<file path="src/rtl/rr_arbiter_register.sv">
// rr_arbiter_register
//   Round-robin arbiter that merges NUM valid/ready streams into one
//   registered valid/ready output. The output stage is a single-entry
//   register that can take a new beat on the same cycle the old one drains,
//   which allows one beat per cycle.
//
//   Optional feature: define RR_ARB_LOCK_EN to hold the grant on one
//   requester until it sends a beat with m_last=1, which arbitrates per
//   packet. Without the macro, m_last is ignored and s_last is 0.
//
// Ports
//   clk      in   clock, rising edge
//   rst      in   synchronous active-high reset
//   m_valid  in   [NUM]        per-requester valid
//   m_ready  out  [NUM]        per-requester ready, one-hot or zero
//   m_data   in   [NUM*WIDTH]  requester i at [i*WIDTH +: WIDTH]
//   m_last   in   [NUM]        per-requester end-of-packet (lock build only)
//   s_valid  out               registered output valid
//   s_ready  in                downstream ready
//   s_data   out  [WIDTH]      registered output data
//   s_id     out  [IDW]        source requester of s_data
//   s_last   out               registered last flag
//
// Lock FSM (RR_ARB_LOCK_EN)
//   state     | meaning
//   ST_IDLE   | arbitrate round-robin from ptr
//   ST_LOCKED | grant only lock_id until it sends m_last=1

module rr_arbiter_register #(
    parameter int  NUM   = 4,
    parameter int  WIDTH = 8,
    localparam int IDW   = $clog2(NUM)
) (
    input  logic                 clk,
    input  logic                 rst,
    input  logic [NUM-1:0]       m_valid,
    output logic [NUM-1:0]       m_ready,
    input  logic [NUM*WIDTH-1:0] m_data,
    input  logic [NUM-1:0]       m_last,
    output logic                 s_valid,
    input  logic                 s_ready,
    output logic [WIDTH-1:0]     s_data,
    output logic [IDW-1:0]       s_id,
    output logic                 s_last
);

    logic             load;
    logic             found;
    logic [IDW-1:0]   gnt;
    logic [IDW-1:0]   ptr;
    logic [IDW-1:0]   ptr_next;
    logic [WIDTH-1:0] sel_data;
    logic             sel_last;
    logic             adv_ptr;
    int               idx;

`ifdef RR_ARB_LOCK_EN
    localparam logic [0:0] ST_IDLE   = 1'b0;
    localparam logic [0:0] ST_LOCKED = 1'b1;

    logic [0:0]     lock_state;
    logic [IDW-1:0] lock_id;
`else
    logic unused_last;
    assign unused_last = ^m_last;
`endif

    assign load = s_ready | ~s_valid;

    always_comb begin
        found = 1'b0;
        gnt   = '0;
        idx   = 0;
`ifdef RR_ARB_LOCK_EN
        if (lock_state == ST_LOCKED) begin
            // Only the locked requester may proceed, even while it is idle.
            if (m_valid[lock_id]) begin
                found = 1'b1;
                gnt   = lock_id;
            end
        end else begin
`endif
            // Scan ptr, ptr+1, ... with wrap; first valid wins.
            for (int k = 0; k < NUM; k++) begin
                idx = int'(ptr) + k;
                if (idx >= NUM) idx = idx - NUM;
                if (!found && m_valid[idx]) begin
                    found = 1'b1;
                    gnt   = IDW'(idx);
                end
            end
`ifdef RR_ARB_LOCK_EN
        end
`endif
    end

    always_comb begin
        sel_data = m_data[int'(gnt)*WIDTH +: WIDTH];
`ifdef RR_ARB_LOCK_EN
        sel_last = m_last[gnt];
        adv_ptr  = m_last[gnt];
`else
        sel_last = 1'b0;
        adv_ptr  = 1'b1;
`endif
        ptr_next = (gnt == IDW'(NUM - 1)) ? '0 : gnt + 1'b1;
    end

    // Ready is held low during reset so no beat is consumed and then lost.
    always_comb begin
        m_ready = '0;
        for (int i = 0; i < NUM; i++) begin
            m_ready[i] = ~rst & load & found & (gnt == IDW'(i));
        end
    end

    always_ff @(posedge clk) begin
        if (rst) begin
            s_valid <= 1'b0;
            s_data  <= '0;
            s_id    <= '0;
            ptr     <= '0;
        end else if (load) begin
            if (found) begin
                s_valid <= 1'b1;
                s_data  <= sel_data;
                s_id    <= gnt;
                if (adv_ptr) ptr <= ptr_next;
            end else begin
                s_valid <= 1'b0;
            end
        end
    end

`ifdef RR_ARB_LOCK_EN
    always_ff @(posedge clk) begin
        if (rst) begin
            lock_state <= ST_IDLE;
            lock_id    <= '0;
            s_last     <= 1'b0;
        end else if (load && found) begin
            s_last <= sel_last;
            case (lock_state)
                ST_IDLE: begin
                    if (!sel_last) begin
                        lock_state <= ST_LOCKED;
                        lock_id    <= gnt;
                    end
                end
                default: begin
                    if (sel_last) lock_state <= ST_IDLE;
                end
            endcase
        end
    end
`else
    assign s_last = 1'b0;
`endif

endmodule

</file>
<file path="config.mk">
export PLATFORM = ihp-sg13g2
export DESIGN_NAME = rr_arbiter_register
export DESIGN_NICKNAME = d
export VERILOG_FILES = /design/src/rtl/rr_arbiter_register.sv
export SDC_FILE = /design/constraint.sdc
export NUM_CORES = 1
export LEC_CHECK = 0
export ABC_AREA = 0
export BUFFER_PORTS_ARGS = -buffer_cell sg13g2_buf_2
export CORE_MARGIN = 22
export CORE_UTILIZATION = 45
export DETAILED_ROUTE_END_ITERATION = 8
export PLACE_DENSITY = 0.87
export SLEW_MARGIN = 10
export SYNTH_ARGS = -nofsm -noshare
export SYNTH_HDL_FRONTEND = slang
export SYNTH_SLANG_ARGS = --single-unit
</file>
<file path="constraint.sdc">
create_clock -name clk -period 2.9 [get_ports clk]
set_input_delay 0.58 -clock clk [delete_from_list [all_inputs] [get_ports clk]]
set_output_delay 0.58 -clock clk [all_outputs]
set_load 0.01 [all_outputs]
</file>
==> metrics.txt, run 1 <==
portion of the clock cycle consumed by the worst path in the final layout 76.5%; number of global-route vias before repair 1203; Critical Path RT 2320 ps; area of the core 0.00419 mm²; worst reg2reg path endpoint s_data[3]; largest fanout on the critical path 7; Fmax achieved 0.451 GHz; width of the chip 110 µm; number of fill cells in the layout 246; total I/O pin count 59; CP cell instances buf_2, or2_1, buf_1, nand4_1, nor3_1, buf_2; root cell of the clock tree buf_2; WP data arrival 1640 ps; number of clock buffers inserted by TritonCTS 3; wire length of the first global-routing pass 7640 µm; Worst setup EP type primary output; Yosys top cell by area dfrbpq_1; DIE AREA 0.0120 mm²; number of hold buffers added after CTS 0; largest net degree at the start of global routing 9; synthesized area per cell 14.3 µm²; actual transition at the worst max-transition pin 355 ps; most used standard cell by instance count after synthesis o21ai_1; vias per inst 5.70; Max Transition Viols Final 0; Primary FF master, synth dfrbpq_1; Seq/Total Area, Yosys 32.8%; post-route minimum period 2220 ps; pins over their fanout limit 0; # Post-CTS Setup Buffers 0; number of distinct library cell variants in the gate-level netlist after synthesis 27; GRT overflow 0; number of maximum-capacitance constraint violations 0; number of diodes 0; initial antenna violation count 0; worst-case vdd ir drop 1640 µV; number of vias in the routed layout 1174; DRT antenna net count 0; nets@finish 250; Synth area leaders dfrbpq_1 (33%), nand3b_1 (10%), o21ai_1 (9.8%); wire per inst 24.1 µm; length of the first detailed-routing pass in iterations 4; maximum clock path buffer count 2; Crit Path Category in2out; cell area after layout 0.00249 mm²; Final setup viols 0; number of cells in the design after placement 202; total routing resource utilization after global routing 5.69%; initial standard-cell utilization of the core 46.2%; count of placed standard cells in the final layout, fillers left out 206; Min-Delay Path Class reg2reg; clock latency of the later-clocked register in the worst-skew pair 170 ps; flop2flop setup slack 1070 ps; Resized cells post-CTS 0; most used standard cells in the synthesized netlist o21ai_1 (21), nand3b_1 (16), a21oi_1 (13), dfrbpq_1 (13), a221oi_1 (9); Post-Place Cell Area 0.00245 mm²; Worst-path clk slew 80 ps; synthesized area 0.00194 mm²; sum of negative setup slack 0 ps; Clock Sinks 13; total number of H-tree levels 1; launching element type of the critical path input port; result of the run completed; total Metal3 wirelength after detailed routing 2420 µm; fraction of final layout cells sized beyond drive strength 1 30.1%; standby leakage power 116 nW; cell count of the worst reg-to-reg path 9; FF-to-FF Start ptr[1]; Worst slew margin 85.8%; DRC violation count after routing 0; Cells on Worst Hold Path 2; PnR Total Power 501 µW; Placement Rows 17; Tapcells 0; detailed-routed wire length on Metal4 78 µm; WL Metal2 2470 µm; DR iter-0 viols 64; TritonCTS clock tree done; growth of design area from synthesis to finish 28.2%; Final Hold Vio Count 0; post-detailed-routing wire length 4970 µm; die height 110 µm; post-route clock skew 0.329 ps; RSZ-0062 raised after global routing false; weighted congestion at the end of routability-driven global placement 0.588; slowest cell on the critical path nand4_1; Yosys Warn Count 1; top-area cell type share of the netlist area 32.8%; areal power density over the cells 202 mW/mm²; HP Start s_valid; worst hold slack 328 ps; Most common cell on crit path buf_2; slowest cell delay on critical path 340 ps; terminating pin of the worst hold path s_valid; synthesized flop and latch total 13; HPWL Detailed 4230 µm; Port-buffer cells 53; synthesized instance count 136
## registers in the layout (all words and copies together) (netlist names)
| name | flops |
|---|---|
| s_data | 8 |
| ptr | 2 |
| s_valid | 1 |
| s_id | 2 |
## worst max-delay path: cells and delay by family
kind	cells	cell delay (ps)
buffers and inverters	3	400
AND/OR/NAND/NOR	3	660
## layout make-up
type | instances | area (µm²) | area share, %
Multi-Input combinational cell | 106 | 1120 | 45.3
Sequential cell | 13 | 637 | 25.6
Timing Repair Buffer | 65 | 568 | 22.8
Tie cell | 14 | 102 | 4.09
Clock buffer | 3 | 27.2 | 1.09
Inverter | 4 | 21.8 | 0.876
Clock inverter | 1 | 5.44 | 0.219
## power by group
part	internal [mW]	switching (mW)
logic	0.0729	0.0835
registers	0.274	0.0104
clock network	0.0220	0.0386
## cells by family (layout without fill, tap and decap cells)
kind of cell	after synthesis	in the layout	synth area share [%]
XOR/XNOR	1	1	0.748
other	2	14	0.748
flip-flops	13	13	32.8
AND/OR/NAND/NOR	61	61	33.9
buffers and inverters	15	73	8.42
AO/OA/AOI/OAI	44	44	23.4
## layout by cell type (no fill, tap or decap)
cell	synthesis	routed
a21oi_1	13	13
a21oi_2	1	1
a221oi_1	9	9
and2_1	8	8
and3_1	1	1
buf_1	4	12
buf_2	3	56
dfrbpq_1	13	13
inv_1	4	5
nand2_1	2	2
nand2b_1	3	3
nand3b_1	16	16
nand4_1	1	1
nor2_1	4	4
nor2_2	3	3
nor2b_1	6	6
nor2b_2	1	1
nor3_1	5	5
nor4_2	1	1
o21ai_1	21	21
or2_1	2	2
or3_1	8	8
tiehi	1	13
tielo	1	1
xnor2_1	1	1
## per-layer routing
| layer | GRT usage [%] | vias to the layer above | part of all wire (%) |
|---|---|---|---|
| Metal1 | - | 626 | - |
| Metal2 | 14.0 | 522 | 50 |
| Metal3 | 9.34 | 26 | 49 |
| Metal4 | 0 | 0 | 1.6 |
| Metal5 | 0 | - | 0 |
## stage by stage
step	worst slack, ps	util, %
global route	595	59.3
finish	682	59.3
detailed placement	689	58.5
global placement	723	58.5
floorplan	1140	-
CTS	707	59.3
## worst max path at each step
stage,start,endpoint,slack (ps),cells past startpoint
finish,m_valid[1],m_ready[3],680,6
global route,m_valid[1],m_ready[3],600,6
CTS,m_valid[1],m_ready[3],710,6
detailed placement,m_valid[2],s_data[3],690,10
global placement,m_valid[2],s_data[3],720,10
floorplan,m_valid[0],m_ready[3],1140,5
Power figures use the tool's default switching activity.
==> run 2: changes to the inputs <==
Clock period 2.9 ns to 2.2 ns, I/O delays scaled along.
==> metrics.txt, run 2 (synthesis results as in run 1) <==
largest fanout on the critical path 6 (was 7); Final Hold Vio Count 0 (unchanged); Port-buffer cells 53 (unchanged); Final setup viols 0 (unchanged); number of maximum-capacitance constraint violations 0 (unchanged); Worst-path clk slew 70 ps (was 80 ps); Placement Rows 17 (unchanged); DRT antenna net count 0 (unchanged); Worst setup EP type primary output (unchanged); number of vias in the routed layout 1134 (was 1174); pre-CTS setup slack 381 ps (was 689 ps); post-route clock skew 9.62 ps (was 0.329 ps); launching element type of the critical path input port (unchanged); worst-case vdd ir drop 1350 µV (was 1640 µV); root cell of the clock tree buf_2 (unchanged); wire length of the first global-routing pass 7900 µm (was 7640 µm); WP buf/inv 2 (was 3); post-route minimum period 1840 ps; DIE AREA 0.0120 mm² (unchanged); total routing resource utilization after global routing 5.95% (was 5.69%); areal power density over the cells 266 mW/mm² (was 202 mW/mm²); standby leakage power 113 nW (was 116 nW); Crit Path Category in2out (unchanged); sum of negative setup slack 0 ps (unchanged); largest net degree at the start of global routing 9 (unchanged); area of the core 0.00419 mm² (unchanged); die height 110 µm (unchanged); vias per inst 5.50 (was 5.70); GRT Metal4 Usage 0% (unchanged); registers with the most flip-flops s_data (8), ptr (2), s_id (2) (unchanged); number of clock buffers inserted by TritonCTS 3 (unchanged); width of the chip 110 µm (unchanged); Critical Path RT 1760 ps (was 2320 ps); growth of design area from synthesis to finish 28.3% (was 28.2%); Clock Sinks 13 (unchanged); WP data arrival 1400 ps (was 1640 ps); DRC violation count after routing 0 (unchanged); Metal2 capacity usage during global routing 14.9% (was 14.0%); cell family with the largest share of critical-path delay simple AND/OR/NAND/NOR gates (unchanged); HPWL Detailed 4270 µm (was 4230 µm); number of fill cells in the layout 270 (was 246); number of global-route vias before repair 1189 (was 1203); TritonCTS clock tree done (unchanged); Tapcells 0 (unchanged); maximum clock path buffer count 2 (unchanged); Most common cell on crit path buf_2 (unchanged); initial standard-cell utilization of the core 46.2% (unchanged); length of the first detailed-routing pass in iterations 4 (unchanged); result of the run completed (unchanged); CP cell instances buf_2, nor2b_1, o21ai_1, nand4_1, nor3_1, buf_2 (was buf_2, or2_1, buf_1, nand4_1, nor3_1, buf_2); fraction of final layout cells sized beyond drive strength 1 31.1% (was 30.1%); total number of H-tree levels 1 (unchanged); worst hold slack 339 ps (was 328 ps); Max Transition Viols Final 0 (unchanged); pins over their fanout limit 0 (unchanged); Fmax achieved 0.543 GHz; # Post-CTS Setup Buffers 0 (unchanged); portion of the clock cycle consumed by the worst path in the final layout 83.7%; Metal3 routing resource usage after global routing 9.61% (was 9.34%); Worst slew margin 83.5% (was 85.8%); number of hold buffers added after CTS 0 (unchanged); Resized cells post-CTS 0 (unchanged); wire per inst 24.2 µm (was 24.1 µm); PnR Total Power 662 µW (was 501 µW); actual transition at the worst max-transition pin 415 ps (was 355 ps); weighted congestion at the end of routability-driven global placement 0.585 (was 0.588); initial antenna violation count 0 (unchanged); Min-Delay Path Class reg2reg (unchanged); most congested layer reported by global routing Metal2 (unchanged); most common cell after layout, fill and taps aside buf_2 (unchanged); clock latency of the later-clocked register in the worst-skew pair 180 ps (was 170 ps); RSZ-0062 raised after global routing false (unchanged); nets@finish 250 (unchanged); number of diodes 0 (unchanged); Final WS setup 359 ps (was 682 ps); max FFs per register 8 (unchanged); post-detailed-routing wire length 4980 µm (was 4970 µm); DR iter-0 viols 108 (was 64); slowest cell on the critical path nand4_1 (unchanged); slowest cell delay on critical path 360 ps (was 340 ps); register name with the most flops s_data (unchanged); most frequent cells in the layout buf_2 (58), o21ai_1 (21), nand3b_1 (16) (was buf_2 (56), o21ai_1 (21), nand3b_1 (16)); GRT overflow 0 (unchanged); total I/O pin count 59 (unchanged)
==> run 2: area by class of cell <==
type | count | area (µm²) | area share (%)
sequential | 13 | 637 | 25.6
timing repair buffer | 65 | 572 | 23.0
multi-input combinational | 106 | 1120 | 45.2
clock inverter | 1 | 5.44 | 0.219
inverter | 4 | 21.8 | 0.875
clock buffer | 3 | 27.2 | 1.09
tie | 14 | 102 | 4.08
==> run 2: worst paths after layout <==
kind / start / end / slack (ps) / depth (start not counted)
setup / recovery: m_valid[0] / m_ready[3] / 360 / 6
hold / removal: s_valid / s_valid / 340 / 2
setup reg to reg: ptr[1] / s_data[3] / 630 / 7
hold reg to reg: s_valid / s_valid / 340 / 2
==> run 2: metrics by stage <==
step,cells,util (%),area (µm²)
floorplan,148,-,2030
global placement,202,58.6,2460
detailed placement,202,58.6,2460
CTS,206,59.3,2490
global route,206,59.3,2490
finish,206,59.3,2490
==> run 2: where the power goes <==
group | total, mW | switching, mW | internal, mW
logic | 0.208 | 0.110 | 0.0974
registers | 0.374 | 0.0133 | 0.361
clock network | 0.0803 | 0.0513 | 0.0289
==> run 2: per-layer routing <==
layer | wire [µm] | vias up | part of all wire (%)
Metal1 | - | 631 | -
Metal4 | 56 | 0 | 1.1
Metal5 | 0 | - | 0
Metal3 | 2330 | 17 | 47
Metal2 | 2600 | 486 | 52
==> run 2: worst min-delay path, stage by stage (launching register included) <==
cell      delay [ps]
dfrbpq_1         210
nand2b_1          40
a21oi_1           60
==> run 3: changes to the inputs <==
Settings changed: CORE_UTILIZATION 45 to 43.
Clock period 2.2 ns to 1.5 ns, I/O delays scaled along.
==> metrics.txt, run 3 (synthesis results as in run 1) <==
DIE AREA 0.0124 mm² (was 0.0120 mm²); Min-Delay Path Class in2reg (was reg2reg); portion of the clock cycle consumed by the worst path in the final layout 93.9%; max FFs per register 8 (unchanged); slowest cell on the critical path dfrbpq_1 (was nand4_1); total number of H-tree levels 1 (unchanged); area of the core 0.00429 mm² (was 0.00419 mm²); WP data arrival 1110 ps (was 1400 ps); fraction of final layout cells sized beyond drive strength 1 30.7% (was 31.1%); registers with the most flip-flops s_data (8), ptr (2), s_id (2) (unchanged); wire length of the first global-routing pass 7830 µm (was 7900 µm); growth of design area from synthesis to finish 33.4% (was 28.3%); pins over their fanout limit 0 (unchanged); register name with the most flops s_data (unchanged); width of the chip 111 µm (was 110 µm); Worst slew margin 90.8% (was 83.5%); length of the first detailed-routing pass in iterations 4 (unchanged); actual transition at the worst max-transition pin 231 ps (was 415 ps); number of maximum-capacitance constraint violations 0 (unchanged); Most common cell on crit path buf_2 (unchanged); terminating pin of the worst hold path s_valid (unchanged); Crit Path Category reg2out (was in2out); Critical Path RT 1200 ps (was 1760 ps); worst-case vdd ir drop 2970 µV (was 1350 µV); most frequent cells in the layout buf_2 (59), o21ai_1 (21), buf_1 (21) (was buf_2 (58), o21ai_1 (21), nand3b_1 (16)); CP cell instances nand2_1, a221oi_1, buf_2, nor2_2, nor2_1, buf_2 (was buf_2, nor2b_1, o21ai_1, nand4_1, nor3_1, buf_2); Port-buffer cells 53 (unchanged); nets@finish 262 (was 250); number of fill cells in the layout 254 (was 270); worst reg2reg path endpoint s_data[3] (unchanged); Max Transition Viols Final 0 (unchanged); wire per inst 23.3 µm (was 24.2 µm); sum of negative setup slack 0 ps (unchanged); DRC violation count after routing 0 (unchanged); launching element type of the critical path register (was input port); total I/O pin count 59 (unchanged); total Metal3 wirelength after detailed routing 2640 µm (was 2330 µm); Clock Sinks 13 (unchanged); weighted congestion at the end of routability-driven global placement 0.601 (was 0.585); number of global-route vias before repair 1246 (was 1189); initial standard-cell utilization of the core 45.2% (was 46.2%); number of gates on the worst path with buffers counted 6 (unchanged); HPWL Detailed 4320 µm (was 4270 µm); Cells on Worst Hold Path 2 (unchanged); TritonCTS clock tree done (unchanged); initial antenna violation count 0 (unchanged); FF-to-FF Start ptr[1] (unchanged); slowest cell delay on critical path 270 ps (was 360 ps); HP Start rst (was s_valid); total routing resource utilization after global routing 5.76% (was 5.95%); die height 111 µm (was 110 µm); largest net degree at the start of global routing 9 (unchanged); standby leakage power 116 nW (was 113 nW); Final setup viols 0 (unchanged); post-route clock skew 4.15 ps (was 9.62 ps); areal power density over the cells 383 mW/mm² (was 266 mW/mm²); Final Hold Vio Count 0 (unchanged); GRT overflow 0 (unchanged); number of clock buffers inserted by TritonCTS 3 (unchanged); post-route minimum period 1410 ps; post-detailed-routing wire length 5080 µm (was 4980 µm); WL Metal2 2340 µm (was 2600 µm); cell family with the largest share of critical-path delay flip-flops (was simple AND/OR/NAND/NOR gates); number of vias in the routed layout 1235 (was 1134); Tapcells 0 (unchanged); result of the run completed (unchanged); Placement Rows 17 (unchanged); area of the multi-input gates 0.00113 mm² (was 0.00112 mm²); cell count of the worst reg-to-reg path 8 (was 7); DR iter-0 viols 108 (unchanged); largest fanout on the critical path 6 (unchanged); vias per inst 5.67 (was 5.50); flop2flop setup slack 170 ps (was 630 ps); Fmax achieved 0.710 GHz; DRT antenna net count 0 (unchanged); Worst setup EP type primary output (unchanged); worst hold slack 279 ps (was 339 ps); most common cell after layout, fill and taps aside buf_2 (unchanged); maximum clock path buffer count 2 (unchanged); cell area after layout 0.00259 mm² (was 0.00249 mm²); detailed-routed wire length on Metal4 107 µm (was 56 µm); clock latency of the later-clocked register in the worst-skew pair 180 ps (about the same); Storage cell area 639 µm² (was 637 µm²); Worst-path clk slew 80 ps (was 70 ps); root cell of the clock tree buf_2 (unchanged); WP buf/inv 2 (unchanged); number of diodes 0 (unchanged); Post-Place Cell Area 0.00250 mm² (was 0.00246 mm²)
==> run 3: repair_timing <==
item                                   CTS  global route
gates resized for setup                  0             2
hold buffers                             0             0
setup endpoints to repair                0             3
endpoints found under the hold margin    0             0
setup buffers                            0             6
==> run 3: per-layer routing <==
layer | global-route usage [%] | share of wire (%)
Metal5 | 0 | 0
Metal4 | 0 | 2.1
Metal3 | 10.0 | 52
Metal2 | 13.4 | 46
==> run 3: per-stage QoR <==
step,setup slack [ps],util [%],total power [mW],cells
detailed placement,61.9,58.4,0.874,208
global placement,72.8,58.4,0.866,208
global route,-25.7,60.3,1.05,218
finish,91.2,60.3,0.991,218
floorplan,298,-,0.758,148
CTS,34.6,59.1,0.989,212
==> run 3: area by class of cell <==
cell class | instances | share of cell area (%)
sequential | 13 | 24.7
clock inverter | 1 | 0.210
multi-input combinational | 106 | 43.8
timing repair buffer | 77 | 25.5
inverter | 4 | 0.842
clock buffer | 3 | 1.05
tie | 14 | 3.93
==> run 3: worst max path at each step <==
stage | from | to
floorplan | m_valid[0] | m_ready[3]
global placement | m_valid[2] | s_data[3]
detailed placement | m_valid[2] | s_data[5]
CTS | s_valid | m_ready[3]
global route | ptr[0] | m_ready[3]
finish | ptr[1] | m_ready[0]
==> run 3: power breakdown <==
part           switching [mW]  internal, mW  total [mW]
clock                  0.0768        0.0424       0.119
sequential             0.0199         0.530       0.550
combinational           0.168         0.153       0.322
total                   0.265         0.726       0.991
